**config.mk**
```make
export PLATFORM = asap7
export DESIGN_NAME = sqrt_lut_flat
export DESIGN_NICKNAME = d
export VERILOG_FILES = /design/src/rtl/sqrt_lut_pkg.sv /design/src/rtl/sqrt_lut_if.sv /design/src/rtl/sqrt_lut_stage.sv /design/src/rtl/sqrt_lut.sv /design/src/flat_wrapper.sv
export SDC_FILE = /design/constraint.sdc
export NUM_CORES = 1
export LEC_CHECK = 0
export ABC_AREA = 0
export BUFFER_PORTS_ARGS = -buffer_cell BUFx2_ASAP7_75t_R
export CORE_UTILIZATION = 60
export CORNER = BC
export CTS_CLUSTER_SIZE = 20
export DETAILED_ROUTE_END_ITERATION = 8
export HOLD_SLACK_MARGIN = 3.0
export PLACE_DENSITY = 0.8
export RECOVER_POWER = 25
export SLEW_MARGIN = 20
export SYNTH_ARGS = -nofsm -noshare
export SYNTH_HDL_FRONTEND = slang
export SYNTH_SLANG_ARGS = --single-unit
```
**constraint.sdc**
```tcl
# times in ps, capacitances in fF
create_clock -name clk -period 1290 [get_ports clk]
set_input_delay 64.5 -clock clk [delete_from_list [all_inputs] [get_ports clk]]
set_output_delay 64.5 -clock clk [all_outputs]
set_load 10 [all_outputs]
```
**src/rtl/sqrt_lut_pkg.sv**
```systemverilog
// sqrt_lut_pkg: shared widths, pipeline latency and the stage-1 root table for
// the sqrt_lut pipelined integer square-root unit.
// Optional build macro: SQRT_LUT_OUT_REG_EN (adds one output register stage).
package sqrt_lut_pkg;

   localparam int IN_W     = 16;
   localparam int OUT_W    = IN_W / 2;
   localparam int N_STAGES = 3;

`ifdef SQRT_LUT_OUT_REG_EN
   localparam int LATENCY = N_STAGES + 1;
`else
   localparam int LATENCY = N_STAGES;
`endif

   typedef logic [IN_W-1:0]  operand_t;
   typedef logic [OUT_W-1:0] root_t;

   // Root table for the lookup stage: floor(sqrt(hi)) for hi in 0..255.
   // floor(sqrt(x)) >> 4 == floor(sqrt(x >> 8)), so this yields the top
   // four result bits exactly. Constant function, so it folds into a ROM.
   function automatic logic [3:0] root_lut(input logic [7:0] hi);
      logic [3:0] r;
      r = '0;
      for (int i = 1; i < 16; i++) begin
         if (i * i <= int'(hi)) r = 4'(i);
      end
      return r;
   endfunction

endpackage

```
**src/rtl/sqrt_lut_if.sv**
```systemverilog
// sqrt_lut_if: operand/result streaming bus of the sqrt_lut unit.
// The master drives the operand and its qualifier; the slave (the unit)
// returns the root and its qualifier. No backpressure.
interface sqrt_lut_if;
   import sqrt_lut_pkg::*;

   operand_t sqrt_lut_i;
   logic     val_i;
   root_t    sqrt_lut_o;
   logic     val_o;

   modport master (output sqrt_lut_i, output val_i,
                   input  sqrt_lut_o, input  val_o);

   modport slave  (input  sqrt_lut_i, input  val_i,
                   output sqrt_lut_o, output val_o);

endinterface

```
**src/rtl/sqrt_lut_stage.sv**
```systemverilog
// sqrt_lut_stage: one 2-bit restoring refinement stage of the square root.
// Tries bits BIT_HI and BIT_HI-1 of the partial root MSB first, keeping a bit
// when the candidate squared does not exceed x. Root and x are registered.
module sqrt_lut_stage
   import sqrt_lut_pkg::*;
#(
   parameter int BIT_HI = 3
) (
   input  logic     clk,
   input  logic     rst,
   input  operand_t x,
   input  root_t    r,
   output operand_t x_q,
   output root_t    r_q
);

   localparam root_t MASK_HI = root_t'(1) << BIT_HI;
   localparam root_t MASK_LO = root_t'(1) << (BIT_HI - 1);

   // Candidate fits when its square is <= x; roots are <= 255, so the
   // 16-bit product never overflows (255*255 = 65025).
   function automatic logic fits(input root_t c, input operand_t v);
      operand_t sq;
      sq = operand_t'(c) * operand_t'(c);
      return sq <= v;
   endfunction

   root_t c_hi, r_hi, c_lo, r_lo;

   // Refine the two bits of this stage, high bit first.
   always_comb begin
      c_hi = r | MASK_HI;
      r_hi = fits(c_hi, x) ? c_hi : r;
      c_lo = r_hi | MASK_LO;
      r_lo = fits(c_lo, x) ? c_lo : r_hi;
   end

   // Register refined root and pass x on to the next stage.
   // NOTE: state uses non-blocking assignments and an async reset in the
   // sensitivity list, so every stage samples pre-edge values and clears at once.
   always_ff @(posedge clk or posedge rst) begin
      if (rst) begin
         x_q <= '0;
         r_q <= '0;
      end else begin
         x_q <= x;
         r_q <= r_lo;
      end
   end

endmodule

```
**src/rtl/sqrt_lut.sv**
```systemverilog
// sqrt_lut: pipelined 16-bit floor square root, one operand per clock.
// Stage 1 looks up the top root nibble from x[15:8]; stages 2 and 3 each
// refine two more bits. Latency 3 edges (4 with SQRT_LUT_OUT_REG_EN defined).
module sqrt_lut
   import sqrt_lut_pkg::*;
(
   input  logic       clk,
   input  logic       rst,
   sqrt_lut_if.slave  bus
);

   operand_t            x1, x2, x3_unused;
   root_t               r1, r2, r3;
   logic [N_STAGES-1:0] val_sr;

   // Stage 1: register the operand and the table-derived top root nibble.
   // NOTE: data registers load every cycle independent of val_i; only the
   // valid shift register decides whether a result is meaningful.
   always_ff @(posedge clk or posedge rst) begin
      if (rst) begin
         x1 <= '0;
         r1 <= '0;
      end else begin
         x1 <= bus.sqrt_lut_i;
         r1 <= {root_lut(bus.sqrt_lut_i[IN_W-1 -: 8]), 4'b0000};
      end
   end

   // Valid qualifier travels in lockstep with the data stages.
   always_ff @(posedge clk or posedge rst) begin
      if (rst) val_sr <= '0;
      else     val_sr <= {val_sr[N_STAGES-2:0], bus.val_i};
   end

   sqrt_lut_stage #(.BIT_HI(3)) u_stage2 (
      .clk (clk),
      .rst (rst),
      .x   (x1),
      .r   (r1),
      .x_q (x2),
      .r_q (r2)
   );

   // The final stage's x pass-through has no consumer and is trimmed.
   sqrt_lut_stage #(.BIT_HI(1)) u_stage3 (
      .clk (clk),
      .rst (rst),
      .x   (x2),
      .r   (r2),
      .x_q (x3_unused),
      .r_q (r3)
   );

`ifdef SQRT_LUT_OUT_REG_EN
   root_t out_q;
   logic  val_q;

   // Optional retiming register on the outputs.
   always_ff @(posedge clk or posedge rst) begin
      if (rst) begin
         out_q <= '0;
         val_q <= 1'b0;
      end else begin
         out_q <= r3;
         val_q <= val_sr[N_STAGES-1];
      end
   end

   assign bus.sqrt_lut_o = out_q;
   assign bus.val_o      = val_q;
`else
   assign bus.sqrt_lut_o = r3;
   assign bus.val_o      = val_sr[N_STAGES-1];
`endif

endmodule

```
**src/flat_wrapper.sv**
```systemverilog
// flat-port wrapper written by rule: the top's interface ports become plain ports
module sqrt_lut_flat import sqrt_lut_pkg::*;
  (clk, rst, bus_sqrt_lut_i, bus_val_i, bus_sqrt_lut_o, bus_val_o);
  sqrt_lut_if bus_i ();
  input  logic clk;
  input  logic rst;
  input wire logic [$bits(bus_i.sqrt_lut_i)-1:0] bus_sqrt_lut_i;
  input wire logic [$bits(bus_i.val_i)-1:0] bus_val_i;
  output wire logic [$bits(bus_i.sqrt_lut_o)-1:0] bus_sqrt_lut_o;
  output wire logic [$bits(bus_i.val_o)-1:0] bus_val_o;
  assign bus_i.sqrt_lut_i = bus_sqrt_lut_i;
  assign bus_i.val_i = bus_val_i;
  assign bus_sqrt_lut_o = bus_i.sqrt_lut_o;
  assign bus_val_o = bus_i.val_o;
  sqrt_lut u_core (.clk(clk), .rst(rst), .bus(bus_i));
endmodule
```
; ---- Word-level counts from Yosys, hierarchy flattened
; Index checks and enable logic that the tools add are counted.
[totals]
reg_bits = 55
wordCells = 48
in_bits = 19
[classes]
magnitude_cmp = 19
n_mul = 4
n_mux = 19
[op_table]
columns = operator, count
row1 = <= comparator 16 bit, 4
row2 = multiplier 8 x 8 -> 16 bit, 3
row3 = two-way mux 4 bit, 9
row4 = <= comparator 7 x 8 -> 1 bit (first input constant), 4
row5 = <= comparator 8 bit (first input constant), 4
row6 = <= comparator 5 x 8 -> 1 bit (first input constant), 2
row7 = <= comparator 6 x 8 -> 1 bit (first input constant), 2
row8 = two-way mux 3 bit, 5
row9 = multiplier 5 x 5 -> 10 bit, 1
row10 = <= comparator 1 x 8 -> 1 bit (first input constant), 1
row11 = <= comparator 3 x 8 -> 1 bit (first input constant), 1
row12 = <= comparator 4 x 8 -> 1 bit (first input constant), 1
row13 = two-way mux 2 bit, 3
row14 = two-way mux 1 bit, 2

; ---- Depth between registers and ports, before layout
[logic_depth]
depth_word = 16
depth_mapped = 42
mapped_depth_nobuf = 37

; ---- Modules after synthesis
; From an unflattened synthesis, not the netlist that was laid out.
[unflattened]
hier_cells = 1253
hier_area_um2 = 152.828
[modules_own_cells]
columns = mod, cells_each, instances, area_per_inst_um2
row1 = sqrt_lut_stage at u_core.u_stage2, 614, 1, 73.162
row2 = sqrt_lut_stage at u_core.u_stage3, 556, 1, 66.529
row3 = sqrt_lut, 83, 1, 13.137

; ---- Worst setup path before layout
; OpenSTA, ideal clock, no wires.
[synth_timing]
kind = flip-flop to flip-flop
from = register u_core.u_stage2.r_q[3]
to = register u_core.u_stage3.r_q[0]
period_less_slack_ps = 1052.6
setup_slack_ps = 237.4
path_stages_with_launch = 38
n_path_buf = 2
required_time_ps = 1275.4
arrival_time_ps = 1038.0
cell_sequence = DFFASRHQNx1 -> OR2x2 -> BUFx4f -> INVx2 -> BUFx2 -> FAx1 -> XNOR2x2 -> XNOR2x2 -> FAx1 -> FAx1 -> OR3x1 -> AO221x1 -> OA211x2 -> OR2x2 -> AO21x1 -> AND4x1 -> MAJx2 -> OA21x2 -> [... 2 more ...] -> INVx1 -> NAND2x1 -> FAx1 -> FAx1 -> INVx1 -> FAx1 -> INVx1 -> OA21x2 -> OA211x2 -> AO221x1 -> AO21x1 -> AO21x1 -> AO211x2 -> AO221x1 -> OR3x1 -> AOI221x1 -> AND4x1 -> AO21x2
[synth_between]
elab_chain_cells = 6
[synth_rtl]
columns = element, line
row1 = start: declaration, sqrt_lut_stage.sv:14  ; output root_t r_q
row2 = start signal: assignment, sqrt_lut_stage.sv:47  ; r_q <= r_lo;
row3 = multiplier 8 x 8 -> 16 bit, sqrt_lut_stage.sv:24  ; sq = operand_t'(c) * operand_t'(c);
row4 = <= comparator 16 bit, sqrt_lut_stage.sv:25  ; return sq <= v;
row5 = two-way mux 2 bit, sqrt_lut_stage.sv:33  ; r_hi = fits(c_hi, x) ? c_hi : r;
row6 = multiplier 8 x 8 -> 16 bit (*), sqrt_lut_stage.sv:24
row7 = <= comparator 16 bit (*), sqrt_lut_stage.sv:25
row8 = two-way mux 1 bit (*), sqrt_lut_stage.sv:35  ; r_lo = fits(c_lo, x) ? c_lo : r_hi;
row9 = net u_core.u_stage3.r_lo[0], sqrt_lut_stage.sv:28  ; root_t c_hi, r_hi, c_lo, r_lo;
row10 = end signal: assignment, sqrt_lut_stage.sv:47
row11 = end: declaration, sqrt_lut_stage.sv:14
; The timed path passes the listed nets; every way through them passes the cells marked *.

; ---- Worst setup path in the final report
[layout_timing]
from = register u_core.u_stage2.r_q[5]
to = register u_core.u_stage3.r_q[0]
; The elaborated chain is that of the path after synthesis.

==> flow_summary.toml <==
[clock_network]
numCtsBuffers = 5
ctsResizeCount = 0
clockBufferDepth = 2
cts_tree = "done"
postCtsHoldBufs = 0
cts_sinks = 53
clk_latency_ps = 45
cts_setup_buffers = 0
cts_root_buf = "BUFx4"
htreeDepth = 2
cts.reportedPaths.clkPinSlew_ps = 24

[floorplan]
initial_core_util = 0.6168
die_y_um = 14.46
dieArea_um2 = 208.9
design.core.area_um2 = 150.9
io_pins = 28
die_w_um = 14.46
rows = 45

[outcome]
outcome = "completed"

[power]
leakage_uw = 0.05835
p_per_area_mw_per_mm2 = 9579
peakVddDrop_uv = 4117

[detailed_routing]
wl_per_cell_um = 2.186
vias = 7246
antenna_left = 0
first_pass_iters = 4
viasPerCell = 8.160
drtIter0Drc = 306
routed_wl_um = 1941
drc = 0

[timing]
setup_viol = 0
layout_setup_ws_ps = 69.36
hold_violations = 0
fmax_mhz = 819.2
rsz0062_at_grt = "no"
period_minus_slack_ps = 1221
slew_headroom = 0.4858
max_slew.worst_pin.slew_ps = 164.6
slew_violations = 0
finalSetupTns_ps = 0
skew_ps = 3.090
post-route-period-util = 0.9462

[worst_setup_path]
cp.required_ps = 1324
critPathLaunchType = "register"
crit_fanout = 21
max_stage_delay_ps = 112
cp-end-kind = "register"
crit_top_cell = "FAx1"
critical_path_class = "reg2reg"
cp_slowest_cell = "FAx1"
crit_arrival_ps = 1255

[logic_synthesis]
synth_xor_xnor_area_share = 0.09712
synth_compound_area_frac = 0.2574
netlist.area_leader.share = 0.2159
async_flop_share = 1.000
synth_cell_types = 49
synth_comb_area_leader = "simple AND/OR/NAND/NOR gates"
yosys-top-cells-area = "DFFASRHQNx1 22%, XNOR2x2 6.5%, AO21x1 5.5%"
ys_warn_count = 1
ys_ff_latch = 53
yosysMostFrequentCell = "INVx1"
synthCells = 759
syn_area_um2 = 93.08
yosysSeqAreaShare = 0.2159
synthAdderAreaFrac = 0.07942
synth_simple_gate_area_frac = 0.2575
yosysTopAreaCell = "DFFASRHQNx1"
synth-main-ff-cell = "DFFASRHQNx1"
synthTopCellsByCount = "81 x INVx1, 59 x AO21x1, 53 x DFFASRHQNx1"
synth.avg_cell_area_um2 = 0.1226

[placed_design]
dp_slack_ps = 86.23
io_buffer_count = 27
hpwl_um = 1490
gp_routability_congestion = 0.6323
placedInstanceArea_um2 = 95.83
placed_cells = 880

[global_routing]
overflow = 0
grt_use_total = 0.1112
grt_max_degree = 54
grt_pass1_vias = 6519
grt_pass1_wl_um = 3093

[final_layout]
drive_above_1_share = 0.3421
final_nets = 831
stdcell_area_um2 = 96.67
n_antenna_cell = 0
syn_to_final_growth_pct = 3.853
stdcell_count = 888

[hold_path]
hold_path.class = "in2reg"

[job]
cap_violations = 0
worst max-delay path: cells and delay by family, from the launching register on:
family	cells	cell delay [ps]
AND/OR/NAND/NOR	8	213
AO/OA/AOI/OAI	14	334
buffers and inverters	3	103
adder cells (fa/ha/maj)	7	441
flip-flops	1	45
XOR/XNOR	2	63
placed cells by master (no fill, tap or decap), types with 3 or more instances in the layout:
master and count:
AOI211x1 4, OAI21x1 19, OA211x2 34, OR4x1 22
OR5x1 4, OA31x2 5, NAND3x1 3, TIEHIx1 53
INVx2 4, NOR2x1 21, AND2x2 28, DFFASRHQNx1 53
BUFx3 6, XNOR2x2 38, AND5x1 4, AO21x1 59
AOI21x1 14, AND3x1 40, BUFx2 28, OR2x2 24
NOR3x1 6, INVx1 81, XNOR2x1 3, AO221x1 7
FAx1 15, OR3x1 36, AO32x1 8, BUFx4 5
OA21x2 34, AO22x1 7, MAJx2 33, AO211x2 6
AND4x1 23, XOR2x2 14, NAND2x1 39
layer usage:
metal	track usage	share of wire	wire [um]
M7	0	0	0
M3	0.2491	0.54	1051
M6	0	0.0010	2
M2	0.2379	0.33	636
M4	0.02056	0.099	193
M5	0.02790	0.029	57
metrics by stage:
stage                     utilization  hold slack [ps]  power [uW]
after floorplan                     -            30.83       837.0
after global placement         0.6351            30.88       874.1
after detailed placement       0.6351            31.42       886.2
after CTS                      0.6407            14.91       920.2
after global routing           0.6406            13.89       952.8
final                          0.6406            15.10       925.9
sequential cells by signal, indices dropped and copies added (netlist names):
register and count:
u_core.val_sr 3, u_core.u_stage2.r_q 6, u_core.u_stage2.x_q 16, u_core.x1 16, u_core.r1 4, u_core.u_stage3.r_q 8
final timing paths:
kind	slack [ps]	to	from	cells past startpoint
max	69	u_core.u_stage3.r_q[0]	u_core.u_stage2.r_q[5]	34
min	15	u_core.x1[2]	bus_sqrt_lut_i[2]	1
max reg2reg	69	u_core.u_stage3.r_q[0]	u_core.u_stage2.r_q[5]	34
min reg2reg	29	u_core.u_stage2.x_q[3]	u_core.x1[3]	1
max in group asynchronous	1193	u_core.x1[12]	rst	3
min in group asynchronous	69	u_core.x1[6]	rst	3
report_power, final:
group,switching [uW],internal [uW]
Combinational,410,418
Clock,20.1,13.8
Sequential,6.22,57.3
Total,436,490
cell type report:
cell class	count	area, um^2
Inverter	86	3.864
Sequential cell	53	20.09
Tap cell	90	2.624
Timing Repair Buffer	34	2.566
Tie cell	53	2.318
Clock inverter	2	0.1604
Multi-Input combinational cell	564	64.36
Clock buffer	6	0.6853
Fill cell	795	54.24
kinds of logic (layout without fill, tap and decap cells):
kind of cell,Yosys count,in the layout
adder cells (fa/ha/maj),48,48
XOR/XNOR,56,56
buffers and inverters,141,128
AO/OA/AOI/OAI,206,206
other,1,53
AND/OR/NAND/NOR,254,254
flip-flops,53,53
No activity file was read; power rests on OpenSTA's default activity.
